This design was run with modified .lib files in place of the original ASAP7 PDK's. Gate delays, capacitances and power were changed (see the excerpt below), so these are not the results of the original ASAP7. The PDK's .lef, .gds and wire RC files are unchanged.

## src/rtl/voice_mixer.sv

```systemverilog
// voice_mixer: multi-voice gain-ramped sample mixer producing one saturated PWM sample per frame
//   clk_in             - the only clock
//   rst_in             - asynchronous active-low reset
//   voice_on_in        - per-voice active flags, snapshotted at each frame tick
//   sample_in          - per-voice offset-binary samples, voice i at [i*SAMPLE_W +: SAMPLE_W]
//   vel_load_in        - one-cycle strobe writing vel_in into target[vel_index_in]
//   vel_index_in       - voice addressed by vel_load_in (out-of-range indices ignored)
//   vel_in             - target gain 0..255
//   clip_clr_in        - clears clip_out (a simultaneous clip event wins)
//   pwm_data_out       - mixed offset-binary sample, held between updates
//   pwm_data_ready_out - one-cycle pulse when pwm_data_out updates
//   busy_out           - high while a frame is being accumulated, scaled or output
//   clip_out           - sticky saturation flag
//   state_out          - FSM state (IDLE=0, ACCUM=1, SCALE=2, OUTPUT=3)
module voice_mixer #(
    parameter int NUM_VOICES    = 8,
    parameter int SAMPLE_W      = 8,
    parameter int SAMPLE_PERIOD = 4536,
    parameter int ATTEN_SHIFT   = 2,
    parameter int RAMP_STEP     = 4
) (
    input  logic                                            clk_in,
    input  logic                                            rst_in,
    input  logic [NUM_VOICES-1:0]                           voice_on_in,
    input  logic [NUM_VOICES*SAMPLE_W-1:0]                  sample_in,
    input  logic                                            vel_load_in,
    input  logic [(NUM_VOICES > 1 ? $clog2(NUM_VOICES) : 1)-1:0] vel_index_in,
    input  logic [7:0]                                      vel_in,
    input  logic                                            clip_clr_in,
    output logic [SAMPLE_W-1:0]                             pwm_data_out,
    output logic                                            pwm_data_ready_out,
    output logic                                            busy_out,
    output logic                                            clip_out,
    output logic [1:0]                                      state_out
);
    localparam int IDX_W  = NUM_VOICES > 1 ? $clog2(NUM_VOICES) : 1;
    localparam int ACC_W  = SAMPLE_W + 9 + $clog2(NUM_VOICES);
    localparam int CNT_W  = $clog2(SAMPLE_PERIOD);
    localparam int STEP_C = RAMP_STEP > 255 ? 255 : RAMP_STEP;
    localparam logic [7:0] STEP = STEP_C[7:0];
    localparam logic [IDX_W:0] NV = (IDX_W + 1)'(NUM_VOICES);
    localparam logic [SAMPLE_W-1:0] MID = SAMPLE_W'(2 ** (SAMPLE_W - 1));
    localparam logic signed [ACC_W-1:0] MID_S = ACC_W'(2 ** (SAMPLE_W - 1));
    localparam logic signed [ACC_W-1:0] MAX_S = ACC_W'(2 ** SAMPLE_W - 1);
    localparam logic [1:0] IDLE = 2'd0, ACCUM = 2'd1, SCALE = 2'd2, OUTPUT = 2'd3;

    logic [1:0]                  state;
    logic [CNT_W-1:0]            cnt;
    logic                        tick;
    logic [NUM_VOICES-1:0]       snap;
    logic [IDX_W-1:0]            idx;
    logic signed [ACC_W-1:0]     acc;
    logic [SAMPLE_W-1:0]         mix_q;
    logic [7:0]                  gain [NUM_VOICES];
    logic [7:0]                  target [NUM_VOICES];
    logic [7:0]                  g_cur, t_cur, g_use, g_next, diff;
    logic [SAMPLE_W-1:0]         smp;
    logic signed [SAMPLE_W-1:0]  centered;
    logic signed [SAMPLE_W+8:0]  prod;
    logic signed [ACC_W-1:0]     mix;
    logic                        sat_lo, sat_hi;
    logic [SAMPLE_W-1:0]         mix_sat;

    assign tick      = cnt == CNT_W'(SAMPLE_PERIOD - 1);
    assign busy_out  = state != IDLE;
    assign state_out = state;

    assign g_cur = gain[idx];
    assign t_cur = target[idx];
    // With no ramp the gain tracks the target outright, so the target is used directly
    assign g_use  = RAMP_STEP == 0 ? t_cur : g_cur;
    assign diff   = t_cur > g_cur ? t_cur - g_cur : g_cur - t_cur;
    assign g_next = (RAMP_STEP == 0 || diff <= STEP) ? t_cur : t_cur > g_cur ? g_cur + STEP : g_cur - STEP;
    // Flipping the MSB of an offset-binary sample yields its two's-complement centred value
    assign smp      = sample_in[idx*SAMPLE_W +: SAMPLE_W];
    assign centered = smp ^ MID;
    assign prod     = $signed({1'b0, g_use}) * centered;

    assign mix     = (acc >>> (7 + ATTEN_SHIFT)) + MID_S;
    assign sat_lo  = mix < 0;
    assign sat_hi  = mix > MAX_S;
    assign mix_sat = sat_lo ? '0 : sat_hi ? '1 : mix[SAMPLE_W-1:0];

    always_ff @(posedge clk_in or negedge rst_in) begin
        if (!rst_in) begin
            state              <= IDLE;
            cnt                <= '0;
            snap               <= '0;
            idx                <= '0;
            acc                <= '0;
            mix_q              <= MID;
            pwm_data_out       <= MID;
            pwm_data_ready_out <= 1'b0;
            clip_out           <= 1'b0;
        end else begin
            cnt                <= tick ? '0 : cnt + 1'b1;
            pwm_data_ready_out <= state == OUTPUT;
            clip_out           <= (state == SCALE && (sat_lo || sat_hi)) ? 1'b1 : clip_clr_in ? 1'b0 : clip_out;
            case (state)
                IDLE: if (tick) begin
                    snap  <= voice_on_in;
                    acc   <= '0;
                    idx   <= '0;
                    state <= ACCUM;
                end
                ACCUM: begin
                    acc   <= snap[idx] ? acc + ACC_W'(prod) : acc;
                    idx   <= idx + 1'b1;
                    state <= idx == IDX_W'(NUM_VOICES - 1) ? SCALE : ACCUM;
                end
                SCALE: begin
                    mix_q <= mix_sat;
                    state <= OUTPUT;
                end
                default: begin
                    pwm_data_out <= mix_q;
                    state        <= IDLE;
                end
            endcase
        end
    end

    // A target written during a voice's own ACCUM step lands after this edge, so the ramp sees the old one
    always_ff @(posedge clk_in or negedge rst_in) begin
        if (!rst_in) begin
            for (int i = 0; i < NUM_VOICES; i++) begin
                gain[i]   <= 8'd0;
                target[i] <= 8'd0;
            end
        end else begin
            if (vel_load_in && {1'b0, vel_index_in} < NV) target[vel_index_in] <= vel_in;
            if (state == ACCUM) gain[idx] <= snap[idx] ? g_next : 8'd0;
        end
    end
endmodule

```

## config.mk

```make
export PLATFORM = asap7
export DESIGN_NAME = voice_mixer
export DESIGN_NICKNAME = d
export VERILOG_FILES = /design/src/rtl/voice_mixer.sv
export SDC_FILE = /design/constraint.sdc
export NUM_CORES = 1
export LEC_CHECK = 0
export ABC_AREA = 1
export BUFFER_PORTS_ARGS = -buffer_cell BUFx2_ASAP7_75t_R
export CAP_MARGIN = 20
export CORE_ASPECT_RATIO = 0.6
export CORE_MARGIN = 1
export CORE_UTILIZATION = 55
export CORNER = TC
export DETAILED_ROUTE_END_ITERATION = 8
export GPL_TIMING_DRIVEN = 0
export HOLD_SLACK_MARGIN = 8.0
export MAX_ROUTING_LAYER = M5
export PLACE_DENSITY = 0.8
export SKIP_LAST_GASP = 1
export SLEW_MARGIN = 10
export SYNTH_ARGS = -nofsm -noshare
export SYNTH_HDL_FRONTEND = slang
export SYNTH_SLANG_ARGS = --single-unit
export TC_NLDM_LIB_FILES = /design/modified/asap7sc7p5t_AO_RVT_TT_nldm_211120.lib /design/modified/asap7sc7p5t_INVBUF_RVT_TT_nldm_220122.lib /design/modified/asap7sc7p5t_OA_RVT_TT_nldm_211120.lib /design/modified/asap7sc7p5t_SIMPLE_RVT_TT_nldm_211120.lib /design/modified/asap7sc7p5t_SEQ_RVT_TT_nldm_220123.lib
```

## constraint.sdc

```tcl
# times in ps, capacitances in fF
create_clock -name clk_in -period 3500 [get_ports clk_in]
set_input_delay 175 -clock clk_in [delete_from_list [all_inputs] [get_ports clk_in]]
set_output_delay 175 -clock clk_in [all_outputs]
set_load 10 [all_outputs]
```

## asap7_excerpts/config.mk

```make
# Excerpt of asap7/config.mk
# A value set with ?= is a default, which the design's own settings replace.
export DONT_USE_CELLS          = *x1p*_ASAP7* *xp*_ASAP7*
export DONT_USE_CELLS          += SDF* ICG*
export IO_PLACER_H             ?= M4
export IO_PLACER_V             ?= M5
export PLACE_DENSITY ?= 0.60
export MIN_ROUTING_LAYER       ?= M2
export MIN_CLK_ROUTING_LAYER   ?= M4
export MAX_ROUTING_LAYER       ?= M7
```

## asap7_excerpts/tech.lef

```lef
# Excerpt of asap7/lef/asap7_tech_1x_201209.lef
LAYER M2
  TYPE ROUTING ;
  DIRECTION HORIZONTAL ;
  WIDTH 0.018 ;
  PITCH 0.045 0.036 ;
END M2
LAYER M3
  TYPE ROUTING ;
  DIRECTION VERTICAL ;
  PITCH 0.036 ;
  WIDTH 0.018 ;
END M3
LAYER M4
  TYPE ROUTING ;
  DIRECTION HORIZONTAL ;
  PITCH 0.048 ;
  WIDTH 0.024 ;
END M4
LAYER M5
  TYPE ROUTING ;
  DIRECTION VERTICAL ;
  PITCH 0.048 ;
  WIDTH 0.024 ;
END M5
LAYER M6
  TYPE ROUTING ;
  DIRECTION HORIZONTAL ;
  PITCH 0.064 ;
  WIDTH 0.032 ;
END M6
LAYER M7
  TYPE ROUTING ;
  DIRECTION VERTICAL ;
  PITCH 0.064 ;
  WIDTH 0.032 ;
  TYPE ROUTING ;
  DIRECTION VERTICAL ;
END M7
# Excerpt of asap7/lef/asap7sc7p5t_28_R_1x_220121a.lef
SITE asap7sc7p5t
  CLASS CORE ;
  SIZE 0.054 BY 0.270 ;
END asap7sc7p5t
```

## asap7_excerpts/setRC.tcl

```tcl
# Excerpt of asap7/setRC.tcl
# kohm/um and fF/um, for estimates until the routed wires are extracted.
set_layer_rc -layer M2 -resistance 4.62311E-02 -capacitance 1.84542E-01
set_layer_rc -layer M3 -resistance 3.63251E-02 -capacitance 1.53955E-01
set_layer_rc -layer M4 -resistance 2.03083E-02 -capacitance 1.89434E-01
set_layer_rc -layer M5 -resistance 1.93005E-02 -capacitance 1.71593E-01
set_layer_rc -layer M6 -resistance 1.18619E-02 -capacitance 1.76146E-01
set_layer_rc -layer M7 -resistance 1.25311E-02 -capacitance 1.47030E-01
set_wire_rc -signal -resistance 3.23151E-02 -capacitance 1.73323E-01
set_wire_rc -clock -resistance 5.13971E-02 -capacitance 1.44549E-01
```

## asap7_excerpts/modified/cells.lib

```liberty
/* modified .lib: these are not the original PDK's values */
/* Excerpt of the modified library that the flow read. Cells: for some kinds of gate, the type with
   the most total area after synthesis (run 1). Some cells of the worst setup path after layout (run
   1) are included. Delay tables are given for some arcs of that path, cut to the rows and columns
   near its slews and loads. Of an arc's conditions, only those that set its delay on the path are
   kept. The other tables are samples, cut to their first index points. All files have the units and
   conditions of the first. Everything else is left out. */
/* /design/modified/asap7sc7p5t_AO_RVT_TT_nldm_211120.lib (modified) */
library (asap7sc7p5t_AO_RVT_TT_nldm_211120) {
  delay_model : table_lookup;
  capacitive_load_unit (1,ff);
  leakage_power_unit : "1pW";
  time_unit : "1ps";
  voltage_unit : "1V";
  nom_voltage : 0.7;
  lu_table_template (delay_template_7x7_x1) {
    variable_1 : input_net_transition;
    variable_2 : total_output_net_capacitance;
  }
  power_lut_template (power_template_7x7_x1) {
    variable_1 : input_transition_time;
    variable_2 : total_output_net_capacitance;
  }
  cell (AOI21x1_ASAP7_75t_R) {
    area : 0.11664;
    leakage_power () {
      value : 119.341;
    }
    pin (Y) {
      direction : output;
      function : "(!A1 * !B) + (!A2 * !B)";
      timing () {
        related_pin : "B";
        timing_sense : negative_unate;
        timing_type : combinational;
        when : "(A1 * !A2)";
        cell_rise (delay_template_7x7_x1) {
          index_1 ("10, 20");
          index_2 ("0.72, 1.44, 2.88");
          values ( \
            "11.8716, 14.8472, 20.6159", \
            "15.0294, 18.1023, 23.8049" \
          );
        }
      }
      internal_power () {
        related_pin : "B";
        when : "(!A1 * !A2)";
        rise_power (power_template_7x7_x1) {
          index_1 ("5, 10");
          index_2 ("0.36, 0.72");
          values ( \
            "0.180096, 0.182899", \
            "0.176018, 0.179503" \
          );
        }
      }
    }
    pin (A1) {
      direction : input;
      capacitance : 1.12365;
    }
    pin (A2) {
      direction : input;
      capacitance : 0.972922;
    }
    pin (B) {
      direction : input;
      capacitance : 1.14571;
    }
  }
}
/* /design/modified/asap7sc7p5t_INVBUF_RVT_TT_nldm_220122.lib (modified) */
library (asap7sc7p5t_INVBUF_RVT_TT_nldm_211120) {
  lu_table_template (delay_template_7x7_x1) {
    variable_1 : input_net_transition;
    variable_2 : total_output_net_capacitance;
  }
  cell (BUFx2_ASAP7_75t_R) {
    area : 0.0729;
    leakage_power () {
      value : 128.24;
    }
    pin (Y) {
      direction : output;
      function : "A";
    }
    pin (A) {
      direction : input;
      capacitance : 0.518251;
    }
  }
  cell (BUFx3_ASAP7_75t_R) {
    area : 0.08748;
    pin (Y) {
      direction : output;
      function : "A";
      timing () {
        related_pin : "A";
        timing_sense : positive_unate;
        timing_type : combinational;
        cell_fall (delay_template_7x7_x1) {
          index_1 ("20, 40, 80");
          index_2 ("5.76, 11.52");
          values ( \
            "36.9241, 45.5085", \
            "45.4316, 54.2722", \
            "57.2789, 66.4219" \
          );
        }
      }
    }
    pin (A) {
      direction : input;
      capacitance : 0.610702;
    }
  }
  cell (INVx1_ASAP7_75t_R) {
    area : 0.04374;
    leakage_power () {
      value : 40.4155;
    }
    pin (Y) {
      direction : output;
      function : "!A";
      timing () {
        related_pin : "A";
        timing_sense : negative_unate;
        timing_type : combinational;
        cell_rise (delay_template_7x7_x1) {
          index_1 ("5, 10");
          index_2 ("0.72, 1.44, 2.88, 5.76");
          values ( \
            "7.18344, 10.2349, 16.1985, 28.0546", \
            "9.04733, 12.0805, 18.0054, 29.8875" \
          );
        }
      }
    }
    pin (A) {
      direction : input;
      capacitance : 0.545537;
    }
  }
}
/* /design/modified/asap7sc7p5t_OA_RVT_TT_nldm_211120.lib (modified) */
library (asap7sc7p5t_OA_RVT_TT_nldm_211120) {
  lu_table_template (delay_template_7x7_x1) {
    variable_1 : input_net_transition;
    variable_2 : total_output_net_capacitance;
  }
  cell (OA21x2_ASAP7_75t_R) {
    area : 0.10206;
    pin (Y) {
      direction : output;
      function : "(A1 * B) + (A2 * B)";
      timing () {
        related_pin : "B";
        timing_sense : positive_unate;
        timing_type : combinational;
        when : "(A1 * !A2)";
        cell_fall (delay_template_7x7_x1) {
          index_1 ("5, 10");
          index_2 ("1.44, 2.88");
          values ( \
            "17.9234, 21.0904", \
            "19.8327, 22.9967" \
          );
        }
      }
    }
    pin (A1) {
      direction : input;
      capacitance : 0.477028;
    }
    pin (A2) {
      direction : input;
      capacitance : 0.503006;
    }
    pin (B) {
      direction : input;
      capacitance : 0.492482;
    }
  }
  cell (OAI21x1_ASAP7_75t_R) {
    area : 0.11664;
    leakage_power () {
      value : 72.8442;
    }
    pin (Y) {
      direction : output;
      function : "(!A1 * !A2) + (!B)";
    }
    pin (A1) {
      direction : input;
      capacitance : 0.956664;
    }
    pin (A2) {
      direction : input;
      capacitance : 0.819147;
    }
    pin (B) {
      direction : input;
      capacitance : 1.07559;
    }
  }
}
/* /design/modified/asap7sc7p5t_SIMPLE_RVT_TT_nldm_211120.lib (modified) */
library (asap7sc7p5t_SIMPLE_RVT_TT_nldm_211120) {
  lu_table_template (delay_template_7x7_x1) {
    variable_1 : input_net_transition;
    variable_2 : total_output_net_capacitance;
  }
  power_lut_template (power_template_7x7_x1) {
    variable_1 : input_transition_time;
    variable_2 : total_output_net_capacitance;
  }
  cell (AND2x2_ASAP7_75t_R) {
    area : 0.08748;
    leakage_power () {
      value : 95.863;
    }
    pin (Y) {
      direction : output;
      function : "(A * B)";
      timing () {
        related_pin : "B";
        timing_sense : positive_unate;
        timing_type : combinational;
        cell_fall (delay_template_7x7_x1) {
          index_1 ("5, 10, 20");
          index_2 ("1.44, 2.88");
          values ( \
            "18.0572, 20.997", \
            "19.663, 22.619", \
            "23.1539, 26.0907" \
          );
        }
      }
    }
    pin (A) {
      direction : input;
      capacitance : 0.507492;
    }
    pin (B) {
      direction : input;
      capacitance : 0.552638;
    }
  }
  cell (FAx1_ASAP7_75t_R) {
    area : 0.20412;
    leakage_power () {
      value : 195.214;
    }
    pin (CON) {
      direction : output;
      function : "(!A * !B) + (!A * !CI) + (!B * !CI)";
    }
    pin (SN) {
      direction : output;
      function : "(A * B * !CI) + (A * !B * CI) + (!A * B * CI) + (!A * !B * !CI)";
    }
    pin (A) {
      direction : input;
      capacitance : 1.47984;
    }
    pin (B) {
      direction : input;
      capacitance : 1.61734;
    }
    pin (CI) {
      direction : input;
      capacitance : 1.21051;
    }
  }
  cell (MAJx2_ASAP7_75t_R) {
    area : 0.13122;
    pin (Y) {
      direction : output;
      function : "(A * B) + (A * C) + (B * C)";
      timing () {
        related_pin : "B";
        timing_sense : positive_unate;
        timing_type : combinational;
        when : "(A * !C)";
        cell_fall (delay_template_7x7_x1) {
          index_1 ("80, 160");
          index_2 ("1.44, 2.88, 5.76");
          values ( \
            "58.3802, 62.7955, 69.9528", \
            "74.6992, 79.4668, 86.8358" \
          );
        }
      }
    }
    pin (A) {
      direction : input;
      capacitance : 0.484071;
    }
    pin (B) {
      direction : input;
      capacitance : 0.913445;
    }
    pin (C) {
      direction : input;
      capacitance : 0.776798;
    }
  }
  cell (NAND2x1_ASAP7_75t_R) {
    area : 0.08748;
    leakage_power () {
      value : 46.5301;
    }
    pin (Y) {
      direction : output;
      function : "(!A) + (!B)";
      timing () {
        related_pin : "B";
        timing_sense : negative_unate;
        timing_type : combinational;
        cell_rise (delay_template_7x7_x1) {
          index_1 ("10, 20, 40, 80");
          index_2 ("1.44, 2.88");
          values ( \
            "16.7241, 24.1837", \
            "21.3105, 28.7674", \
            "28.5906, 37.9555", \
            "38.9846, 51.6712" \
          );
        }
      }
    }
    pin (A) {
      direction : input;
      capacitance : 1.13871;
    }
    pin (B) {
      direction : input;
      capacitance : 1.13888;
    }
  }
  cell (NOR2x1_ASAP7_75t_R) {
    area : 0.08748;
    leakage_power () {
      value : 60.7265;
    }
    pin (Y) {
      direction : output;
      function : "(!A * !B)";
      timing () {
        related_pin : "B";
        timing_sense : negative_unate;
        timing_type : combinational;
        cell_fall (delay_template_7x7_x1) {
          index_1 ("5, 10, 20");
          index_2 ("0.72, 1.44");
          values ( \
            "7.21434, 9.63588", \
            "8.78906, 11.1954", \
            "11.3316, 14.3891" \
          );
        }
      }
      internal_power () {
        related_pin : "B";
        rise_power (power_template_7x7_x1) {
          index_1 ("5, 10");
          index_2 ("0.72, 1.44, 2.88");
          values ( \
            "0.177903, 0.18139, 0.183895", \
            "0.172263, 0.177628, 0.179116" \
          );
        }
      }
    }
    pin (A) {
      direction : input;
      capacitance : 0.89121;
    }
    pin (B) {
      direction : input;
      capacitance : 0.90529;
    }
  }
  cell (OR2x2_ASAP7_75t_R) {
    area : 0.08748;
    leakage_power () {
      value : 102.126;
    }
    pin (Y) {
      direction : output;
      function : "(A) + (B)";
      timing () {
        related_pin : "A";
        timing_sense : positive_unate;
        timing_type : combinational;
        cell_rise (delay_template_7x7_x1) {
          index_1 ("5, 10");
          index_2 ("1.44, 2.88, 5.76");
          values ( \
            "30.6518, 36.2409, 46.2391", \
            "33.5744, 39.1899, 49.1928" \
          );
        }
      }
    }
    pin (A) {
      direction : input;
      capacitance : 0.60806;
    }
    pin (B) {
      direction : input;
      capacitance : 0.624917;
    }
  }
  cell (TIEHIx1_ASAP7_75t_R) {
    area : 0.04374;
    leakage_power () {
      value : 0.596246;
    }
    pin (H) {
      direction : output;
      function : "1";
    }
  }
  cell (XOR2x2_ASAP7_75t_R) {
    area : 0.16038;
    leakage_power () {
      value : 222.544;
    }
    pin (Y) {
      direction : output;
      function : "(A * !B) + (!A * B)";
      timing () {
        related_pin : "A";
        timing_sense : negative_unate;
        timing_type : combinational;
        when : "B";
        cell_rise (delay_template_7x7_x1) {
          index_1 ("10, 20, 40, 80");
          index_2 ("1.44, 2.88");
          values ( \
            "55.0909, 61.2929", \
            "60.3982, 66.534", \
            "68.8439, 75.041", \
            "81.0384, 87.203" \
          );
        }
      }
    }
    pin (A) {
      direction : input;
      capacitance : 0.95767;
    }
    pin (B) {
      direction : input;
      capacitance : 1.01091;
    }
  }
}
/* /design/modified/asap7sc7p5t_SEQ_RVT_TT_nldm_220123.lib (modified) */
library (asap7sc7p5t_SEQ_RVT_TT_nldm_220123) {
  lu_table_template (delay_template_7x7) {
    variable_1 : input_net_transition;
    variable_2 : total_output_net_capacitance;
  }
  power_lut_template (passive_power_template_7x1) {
    variable_1 : input_transition_time;
  }
  cell (DFFASRHQNx1_ASAP7_75t_R) {
    area : 0.37908;
    leakage_power () {
      value : 279.898;
    }
    pin (QN) {
      direction : output;
      function : "IQN";
      timing () {
        related_pin : "CLK";
        timing_sense : non_unate;
        timing_type : rising_edge;
        cell_fall (delay_template_7x7) {
          index_1 ("20, 40");
          index_2 ("2.88, 5.76");
          values ( \
            "98.3364, 116.603", \
            "106.045, 124.317" \
          );
        }
      }
    }
    pin (CLK) {
      direction : input;
      capacitance : 0.36569;
      internal_power () {
        when : "(!D * !RESETN * !SETN * !QN)";
        rise_power (passive_power_template_7x1) {
          index_1 ("5, 10");
          values ( \
            "0.299056, 0.295801" \
          );
        }
      }
    }
    pin (D) {
      direction : input;
      capacitance : 0.443726;
    }
    pin (RESETN) {
      direction : input;
      capacitance : 0.584434;
    }
    pin (SETN) {
      direction : input;
      capacitance : 0.852766;
    }
    ff (IQN,IQNN) {
      clear : "!SETN";
      clocked_on : "CLK";
      next_state : "!D";
      preset : "!RESETN";
    }
  }
}
```

# results with the modified .lib
Yosys cells after proc, flatten, opt, wreduce, memory -nomap -nowiden
Index checks and enable logic that the tools add are counted.
W data, S select, Z words.

storage, ports and cells
  ROM bits = 0
  RAM bits = 0
  memories kept = 0
  latch bits = 0
  input bits = 87
  output and inout bits = 13
  register bits after elaboration = 192
  logic and storage cells = 97

operators by class
  div/mod/pow operators = 0
  add/sub/neg operators = 8
  reductions and logical operators = 12
  multiply operators = 1
  multiplexer cells = 31
  bitwise operators = 3
  order comparisons = 9
  shift operators = 1
  equal/unequal tests = 7

operators with widths
  operator                 number
  $bwmux W64               2
  $mux W8                  12
  $shiftx A64 B7 Y8        1
  $bmux W8 S3              2
  $demux W8 S3             2
  $mux W20                 2
  $pmux W20 S2             1
  $add A20 B17 Y20         1
  $mul A9 B8 Y17           1
  $sub A8 B8 Y8            2
  $add A13 B1 Y13 const B  1
  $eq A13 B13 Y1 const B   1
  $mux W13                 1
  $add A11 B9 Y12 const B  1
  $gt A12 B9 Y1 const B    1
  $lt A12 B1 Y1 const B    1
  $add A8 B3 Y8 const B    1
  $ge A4 B4 Y1 const B     2
  $gt A8 B8 Y1             1
  $le A8 B3 Y1 const B     1
  $lt A4 B1 Y1 const B     2
  $not A3 Y4               2
  $sub A8 B3 Y8 const B    1
  $pmux W2 S3              1
  19 further kinds         29

Logic depth before layout (Yosys ltp)
Gate-level depths: netlist (run 1).

  word-level depth = 10
  gate-level depth with buffers = 37
  gate-level depth less buffers = 34

Worst setup path after synthesis (run 1)
No wires, ideal clock.

  kind = reg2reg
  from = register idx[0]
  to = register acc[15]
  data arrival time = 1,122.9 ps
  buffers on the path = 4
  setup slack = 2,349.5 ps
  library setup time = 27.6 ps
  data required time = 3,472.4 ps
  stages on the path, launching flop included = 34
  cells stage by stage = DFFASRHQNx1 > BUFx12f > BUFx6f > NOR2x1 > BUFx3 > AO22x1 > AO221x1 > AO21x1 > BUFx2 > AND2x2 > XOR2x2 > XNOR2x2 > XOR2x2 > XOR2x2 > FAx1 > INVx1 > AND3x1 > INVx1 > NAND2x1 > FAx1 > INVx1 > FAx1 > MAJx2 > AO21x1 > INVx1 > NOR2x1 > AO221x1 > AO21x1 > NAND2x1 > INVx1 > AOI21x1 > OAI21x1 > XOR2x2 > AO22x1

between the ends
  longest elaborated chain between the ends = 8
  elaborated cells between the ends (all ways) = 14
  classes of those cells = 1 x add/sub; 1 x mul; 1 x eq/ne; 1 x shift; 7 x mux; 2 x bitwise; 1 x reduce/logical

RTL lines
  what                                                      RTL line  RTL
  from (decl)                                               51        logic [IDX_W-1:0] idx;
  from (signal assigned)                                    108       idx <= idx + 1'b1;
  branches (longest 8 deep; another with $add A20 B17 Y20)  n/a
  to (signal assigned)                                      107       acc <= snap[idx] ? acc + ACC_W'(prod) : acc;
  to (decl)                                                 52        logic signed [ACC_W-1:0] acc;

Several ways; the timed one is not identified. The select of a mux whose other input is x is not followed.
A chain may end at the register's enable or synchronous reset.

Worst setup path after layout (run 1)
Ends and elaborated chain as after synthesis.

The excerpt's cells in the synthesized netlist (run 1)
cells by type
  cell type                      number  area (µm²)
  DFFASRHQNx1                    192     72.783
  NOR2x1                         396     34.642
  AOI21x1                        134     15.630
  OAI21x1                        116     13.530
  FAx1                           54      11.022
  INVx1                          231     10.104
  AND2x2                         111     9.710
  XOR2x2                         43      6.896
  NAND2x1                        43      3.762
  BUFx2                          43      3.135
  OA21x2                         26      2.654
  BUFx3                          11      0.962
  OR2x2                          9       0.787
  MAJx2                          3       0.394
  TIEHIx1                        1       0.044
  types not in the excerpt (29)  324     37.208
  total                          1,737   223.264

Worst setup path after layout (run 1), arc by arc
Loads are pin plus wire capacitance. Wire resistance can move a delay away from a plain table lookup.

launch
  kind = reg2reg
  clock arrival at the launching flip-flop = 108.9 ps

arcs
  cell type        timing arc  edge in and out  wire delay to the input (ps)  slew at the input (ps)  fanout  load capacitance (fF)  cell delay (ps)
  DFFASRHQNx1      CLK -> QN   rise -> fall     0.0                           20.3                    2       4.55                   108.5
  BUFx12f          A -> Y      fall -> fall     0.9                           70.5                    10      18.69                  49.8
  BUFx12f          A -> Y      fall -> fall     5.1                           31.1                    10      13.01                  34.9
  BUFx6f           A -> Y      fall -> fall     5.5                           25.7                    10      9.95                   35.8
  BUFx3            A -> Y      fall -> fall     2.5                           24.8                    10      7.20                   40.4
  OA21x2           A1 -> Y     fall -> fall     1.9                           29.6                    1       0.55                   29.3
  OA21x2           B -> Y      fall -> fall     0.0                           9.1                     1       0.59                   17.6
  AO221x1          C -> Y      fall -> fall     0.0                           10.0                    1       0.78                   31.1
  AND2x2           B -> Y      fall -> fall     0.1                           13.5                    1       1.05                   20.1
  NOR2x1           A -> Y      fall -> rise     0.1                           9.8                     4       5.24                   27.3
  INVx1            A -> Y      rise -> fall     0.9                           50.1                    5       7.00                   43.4
  NAND2x1          B -> Y      fall -> rise     1.3                           60.1                    1       1.68                   35.6
  [10 not listed]  n/a         n/a              n/a                           n/a                     n/a     n/a                    n/a
  MAJx2            B -> Y      fall -> fall     0.2                           97.2                    1       1.79                   62.9
  AO21x1           A1 -> Y     fall -> fall     0.3                           18.3                    1       0.59                   23.5
  INVx1            A -> Y      fall -> rise     0.0                           9.0                     2       1.54                   12.1
  NOR2x1           B -> Y      rise -> fall     0.1                           17.2                    2       1.34                   13.1
  AO221x1          B2 -> Y     fall -> fall     0.1                           20.6                    3       2.58                   40.3
  AO21x1           A1 -> Y     fall -> fall     0.3                           25.4                    2       2.61                   33.4
  NAND2x1          B -> Y      fall -> rise     0.4                           23.3                    2       1.89                   24.9
  INVx1            A -> Y      rise -> fall     0.0                           35.8                    1       1.30                   16.6
  AOI21x1          B -> Y      fall -> rise     0.2                           18.3                    1       0.96                   15.5
  OAI21x1          A2 -> Y     rise -> fall     0.1                           21.0                    2       2.23                   17.0
  XOR2x2           A -> Y      fall -> rise     0.1                           27.4                    1       0.68                   60.2
  AO22x1           B1 -> Y     rise -> rise     0.1                           15.4                    1       0.87                   23.7

at the end point
  data arrival time = 1,374.4 ps
  data required time = 3,582.5 ps
  setup slack = 2,208.1 ps

# results with the modified .lib
==> flow_metrics.py, run 1 <==
metrics = {
    "timing": {
        "setup_viol": 0,
        "min_period_ps": 1292,
        "finalHoldViolations": 0,
        "fin_setup_tns_ps": 0,
        "slew_violations": 0,
        "grt_setup_unrepaired": "no",
        "slew_headroom": 0.5784,
        "worst_clock_skew_ps": 12.59,
        "worst_pin_slew_ps": 134.9,
        "fmax_ghz": 0.7741,
        "fin_crit_sh": 0.3691,
    },
    "clock_tree": {
        "clk_latency_ps": 113,
        "cts_sinks": 192,
        "ctsHoldBuffers": 0,
        "cts_buffer_depth": 2,
        "cts_buffers": 17,
        "cts_resized": 0,
        "ctsRootBufferMaster": "BUFx8",
        "clk_pin_slew_ps": 21,
        "cts_tree": "done",
        "cts-htree-levels": 4,
        "cts_setup_buffers": 0,
    },
    "yosys": {
        "synth_flop_cell": "DFFASRHQNx1",
        "async_reset_ff_frac": 1.000,
        "synth_top_cells_by_area": "DFFASRHQNx1 (33%), NOR2x1 (16%), AOI21x1 (7.0%), OAI21x1 (6.1%), FAx1 (4.9%)",
        "yosysMostFrequentCell": "NOR2x1",
        "synthTopCellsByCount": "NOR2x1 (396), INVx1 (231), DFFASRHQNx1 (192)",
        "yosys.area.top_type": "DFFASRHQNx1",
        "ys_seq_elements": 192,
        "synthCells": 1737,
        "yosysSeqAreaShare": 0.3260,
        "syn_area_sq_um": 223.3,
        "ys_warn_count": 1,
        "yosysTopAreaCellShare": 0.3260,
        "syn_area_per_cell_sq_um": 0.1285,
        "ys_types": 44,
    },
    "layout": {
        "diodes": 0,
        "drive_above_1_share": 0.2193,
        "syn_to_final_growth_pct": 13.45,
        "multiInputGateArea_sq_um": 131.1,
        "nets": 2189,
        "fillCellCount": 1998,
        "regArea_sq_um": 72.78,
    },
    "grt": {
        "grt_usage": 0.1719,
        "grt_pass1_wl_mm": 8.103,
        "grt_pass1_vias": 14830,
        "grt_max_degree": 92,
        "globalRoute.totalOverflow": 0,
    },
    "setup_path": {
        "critical_path_class": "reg2reg",
        "required_ps": 3583,
        "slowest_stage": "DFFASRHQNx1",
        "path_delay_family": "adder cells",
        "arrival_ps": 1374,
        "cp-startpoint": "idx[0]$_DFFE_PN0P_",
        "critical_path_buf_inv_count": 9,
        "worst_setup_path_end_kind": "flop",
        "critPathMaxFanout": 10,
        "cp_slowest_stage_delay_ps": 109,
        "r2r-start": "idx[0]$_DFFE_PN0P_",
        "startpoint_type": "flop",
    },
    "drt": {
        "wl_m3_mm": 2.363,
        "vias": 16420,
        "top_layer": "M5",
        "wl_mm": 5.311,
        "drc": 0,
        "wl_m2_mm": 1.922,
        "drtAntennaViolNets": 0,
        "post_drt_wl_per_cell_microns": 2.410,
        "firstDrtPassIters": 4,
        "via_per_inst": 7.451,
        "drt_iter0_markers": 426,
        "wl_m4_microns": 878,
    },
    "power_and_ir_drop": {
        "p_total_uw": 167.5,
        "irDropWorstVdd_v": 0.0004853,
        "pwr_density_cell_mw_per_mm2": 661.1,
        "p_leak_uw": 0.1688,
    },
    "die": {
        "dieArea_sq_um": 493.1,
        "num_rows": 57,
        "core_area_sq_um": 399.7,
        "start_util": 0.5585,
        "fp.dieW_microns": 28.01,
        "die_h_microns": 17.61,
        "ios": 100,
    },
    "placement": {
        "io_buffers": 99,
        "dp_hpwl_mm": 4.135,
        "finalWeightedCongestion": 0.7230,
    },
    "hold_path": {
        "hp-class": "in2async",
    },
    "job": {
        "maxCapViolCount": 0,
    },
    "outcome": {
        "status": "finished, final reports clean",
    },
}
power breakdown:
part	switching [uW]	internal (uW)
Sequential	3.75	54.4
Combinational	25.8	14.8
Clock	30.4	38.1
Total	60.0	107
flip-flops by register name, summed over array words and instances (netlist names):
register            flops
acc                    20
clip_out                1
cnt                    13
gain                   64
idx                     3
mix_q                   8
pwm_data_out            8
pwm_data_ready_out      1
snap                    8
state_out               2
target                 64
worst register-to-register path: cells and delay by family (launching register included):
| family | cells | stage delay (ps) |
|---|---|---|
| adders and majority gates | 6 | 450 |
| buffers and inverters | 9 | 289 |
| DFF | 1 | 109 |
| and+or+nand+nor | 5 | 123 |
| AOI/OAI and AO/OA | 9 | 235 |
| xor gates and xnor gates | 1 | 60 |
cells in the final DEF (no fill, tap or decap), types with 26 or more instances in the layout:
cell | netlist | layout
DFFASRHQNx1 | 192 | 192
OA21x2 | 26 | 26
BUFx2 | 43 | 141
NAND2x1 | 43 | 43
NOR2x1 | 396 | 396
AO21x1 | 117 | 117
INVx1 | 231 | 231
XOR2x2 | 43 | 43
OAI21x1 | 116 | 116
AOI21x1 | 134 | 134
AND3x1 | 48 | 48
AND2x2 | 111 | 111
FAx1 | 54 | 54
TIEHIx1 | 1 | 192
per-stage QoR:
stage | cells | cell area [sq um] | hold WS, ps | utilization | worst slack [ps]
finish | 2204 | 253.3 | 57.78 | 0.6337 | 2208
CTS | 2204 | 253.3 | 63.02 | 0.6337 | 2216
detailed placement | 2172 | 244.0 | 72.77 | 0.6104 | 2229
global route | 2204 | 253.3 | 58.72 | 0.6337 | 2144
global placement | 2170 | 243.0 | 70.47 | 0.6079 | 2231
floorplan | 1928 | 231.6 | 67.85 | - | 2349
routing by layer:
metal,global-route usage,up-vias
M7,-,-
M5,0.02195,0
M2,0.3354,8976
M1,-,5845
M3,0.2424,1438
M4,0.04987,164
M6,-,0
logic make-up after synthesis:
kind of cell,after synthesis,synth area share
AOI/OAI and AO/OA,454,0.2281
xor gates and xnor gates,48,0.03448
adders and majority gates,57,0.05113
buffers and inverters,323,0.08646
DFF,192,0.3260
other,1,0.0001959
and+or+nand+nor,662,0.2736
worst paths after layout:
| path | end | slack [ps] | depth (start not counted) |
|---|---|---|---|
| worst min register to register | acc[7]$_DFFE_PN0P_ | 73 | 1 |
| worst max-delay path | acc[15]$_DFFE_PN0P_ | 2208 | 30 |
| max in group asynchronous | target[20]$_DFFE_PN0P_ | 3208 | 3 |
| worst min-delay path | acc[19]$_DFFE_PN0P_ | 58 | 1 |
| worst max register to register | acc[15]$_DFFE_PN0P_ | 2208 | 30 |
| min in group clk_in | acc[7]$_DFFE_PN0P_ | 73 | 1 |
layout make-up:
class / instances / share of cell area
plain buffers: 74 / 0.03056
clock buffers: 18 / 0.02222
clock inverters: 14 / 0.01456
inverters: 249 / 0.04565
multi-input cells: 1221 / 0.5177
flip-flops and latches: 192 / 0.2873
well taps: 143 / 0.01646
tie cells: 192 / 0.03315
repair buffers: 101 / 0.03235
No activity file was read; power rests on OpenSTA's default activity.
==> inputs of run 2 (changes only) <==
Settings changed: ABC_AREA 1 to 0, PLACE_DENSITY 0.8 to 0.83.
Clock period 3500 ps to 1130 ps, I/O delays scaled along.
# results with the modified .lib
==> run 2 against run 1 <==
Effect of this change: the run now ends with setup timing unresolved; cell area decreased by 3.4%; clock power increased to 2.8 times the previous value; global-route usage increased by 1.3 points; first-iteration DRC count increased by 11%.
==> flow_metrics.py, run 2 <==
metrics = {
    "setup_path": {
        "ff2ff_setup_slack_ps": -205,
        "cp-startpoint": "idx[0]$_DFFE_PN0P_",
        "critical_path_class": "reg2reg",
        "critPathMaxFanout": 8,
        "required_ps": 1215,
        "startpoint_type": "flop",
        "r2r-start": "idx[0]$_DFFE_PN0P_",
        "cp_slowest_stage_delay_ps": 100,
        "worst_setup_path_end_kind": "flop",
        "arrival_ps": 1420,
        "slowest_stage": "DFFASRHQNx1",
    },
    "clock_tree": {
        "clk_latency_ps": 113,
        "cts-htree-levels": 4,
        "cts_tree": "done",
        "clk_pin_slew_ps": 18,
        "cts_buffer_depth": 2,
        "cts_sinks": 192,
        "cts_buffers": 17,
        "ctsRootBufferMaster": "BUFx8",
    },
    "timing": {
        "fin_crit_sh": 1.182,
        "min_period_ps": 1335,
        "worst_clock_skew_ps": 12.23,
        "setup_ws_ps": -205.4,
        "worst_pin_slew_ps": 226.2,
        "fmax_ghz": 0.7489,
        "setup_viol": 11,
        "fin_setup_tns_ps": -1385,
        "finalHoldViolations": 0,
        "slew_violations": 0,
        "slew_headroom": 0.2933,
        "grt_setup_unrepaired": "yes",
    },
    "drt": {
        "drt_iter0_markers": 471,
        "via_per_inst": 7.936,
        "post_drt_wl_per_cell_microns": 2.573,
        "drc": 0,
        "firstDrtPassIters": 5,
        "drtAntennaViolNets": 0,
        "vias": 16560,
        "wl_mm": 5.369,
    },
    "layout": {
        "top_regs": "gain x64, target x64, acc x20",
        "diodes": 0,
        "fin_cells": 2087,
        "drive_above_1_share": 0.3679,
        "syn_to_final_growth_pct": 17.31,
        "final_common_cell": "BUFx2",
        "nets": 2078,
        "final_cell_mix": "BUFx2 (196), DFFASRHQNx1 (192), TIEHIx1 (192)",
    },
    "yosys": {
        "yosysMostFrequentCell": "DFFASRHQNx1",
        "ys_warn_count": 1,
        "yosys.area.top_type": "DFFASRHQNx1",
        "synth_top_cells_by_area": "DFFASRHQNx1 (35%), NAND2x1 (6.5%), AO21x1 (5.9%), AND2x2 (5.7%), FAx1 (5.3%)",
        "syn_area_sq_um": 208.5,
        "synthTopCellsByCount": "DFFASRHQNx1 (192), INVx1 (161), NAND2x1 (155)",
        "yosysTopAreaCellShare": 0.3490,
        "yosysSeqAreaShare": 0.3490,
        "ys_seq_elements": 192,
        "ys_types": 52,
        "syn_area_per_cell_sq_um": 0.1345,
        "synthCells": 1550,
        "synth_flop_cell": "DFFASRHQNx1",
        "async_reset_ff_frac": 1.000,
    },
    "placement": {
        "finalWeightedCongestion": 0.7092,
        "dp_hpwl_mm": 4.088,
        "io_buffers": 99,
        "dp_cells": 1980,
    },
    "die": {
        "die_h_microns": 17.08,
        "start_util": 0.5593,
        "num_rows": 55,
        "fp.dieW_microns": 27.14,
        "core_area_sq_um": 372.9,
        "dieArea_sq_um": 463.6,
        "ios": 100,
    },
    "power_and_ir_drop": {
        "irDropWorstVdd_v": 0.001353,
        "p_leak_uw": 0.1746,
        "pwr_density_cell_mw_per_mm2": 1977,
    },
    "hold_path": {
        "hp-class": "in2reg",
        "worstHoldStart": "vel_in[1]",
    },
    "job": {
        "maxCapViolCount": 0,
    },
    "grt": {
        "grt_max_degree": 90,
        "grt_usage": 0.1854,
        "grt_pass1_vias": 14710,
        "globalRoute.totalOverflow": 0,
        "grt_pass1_wl_mm": 8.159,
    },
    "outcome": {
        "status": "complete, but fails checks",
        "failed_checks": "setup timing",
    },
}
-- run 2: path summary, 6_finish.rpt --
kind	endpoint	cells after the start
max in group asynchronous	target[38]$_DFFE_PN0P_	5
min in group asynchronous	mix_q[6]$_DFFE_PN0P_	4
hold reg to reg	acc[7]$_DFFE_PN0P_	1
setup / recovery	acc[19]$_DFFE_PN0P_	34
setup reg to reg	acc[19]$_DFFE_PN0P_	34
hold / removal	target[33]$_DFFE_PN0P_	3
-- run 2: logic make-up (layout without fill, tap and decap cells) --
| family | after synthesis | in the layout | synth area share |
|---|---|---|---|
| and+or+nand+nor | 539 | 539 | 0.2343 |
| other | 1 | 192 | 0.0002097 |
| AOI/OAI and AO/OA | 400 | 400 | 0.2153 |
| xor gates and xnor gates | 81 | 81 | 0.06250 |
| buffers and inverters | 262 | 470 | 0.07257 |
| adders and majority gates | 75 | 75 | 0.06607 |
| DFF | 192 | 192 | 0.3490 |
-- run 2: layout make-up --
type | instances | area (sq um)
Fill cell | 1848 | 128.2
Clock buffer | 21 | 5.803
Sequential cell | 192 | 72.78
Clock inverter | 10 | 1.137
Multi-Input combinational cell | 1095 | 121.0
Buffer | 90 | 9.025
Tie cell | 192 | 8.398
Timing Repair Buffer | 183 | 15.03
Tap cell | 138 | 4.024
Inverter | 166 | 7.450
-- run 2: timing repair --
| action | CTS | global route |
|---|---|---|
| endpoints found under the hold margin | 176 | 0 |
| endpoints found under the setup margin | 13 | 13 |
| setup buffers | 39 | 4 |
| hold buffers | 39 | 0 |
| gates resized for setup | 25 | 0 |
| pin swaps | 34 | 22 |
| cloned | 0 | 0 |
-- run 2: worst max-delay path: cells and delay by family, from the launching register on --
kind,cells,cell delay [ps]
XOR/XNOR,1,86
AO/OA/AOI/OAI,8,232
flip-flops,1,100
AND/OR/NAND/NOR,9,285
adder cells (fa/ha/maj),8,368
buffers and inverters,8,224
-- run 2: layer usage --
metal	routed length, microns	up-vias	track usage
M1	-	5680	-
M2	1853	9074	0.3622
M3	2312	1684	0.2529
M4	1099	125	0.06395
M5	103	0	0.02442
M6	0	0	-
M7	0	-	-
-- run 2: power breakdown --
part | internal [uW] | leakage (uW) | total [uW] | switching [uW]
logic | 54.9 | 0.136 | 114 | 59.1
registers | 169 | 0.0289 | 179 | 10.6
clock network | 113 | 0.00936 | 190 | 76.6
-- run 2: metrics by stage --
stage                     utilization  instance area (sq um)  hold slack, ps  total power (uW)  worst slack [ps]
after floorplan                     -                  218.4           20.23             270.6            -147.4
after global placement         0.6159                  229.7           70.01             289.6            -272.7
after detailed placement       0.6185                  230.6           55.77             292.1            -287.4
after CTS                      0.6551                  244.3           8.057             481.4            -197.4
after global routing           0.6561                  244.6           9.069             494.9            -243.8
final                          0.6561                  244.6           10.06             483.7            -205.4
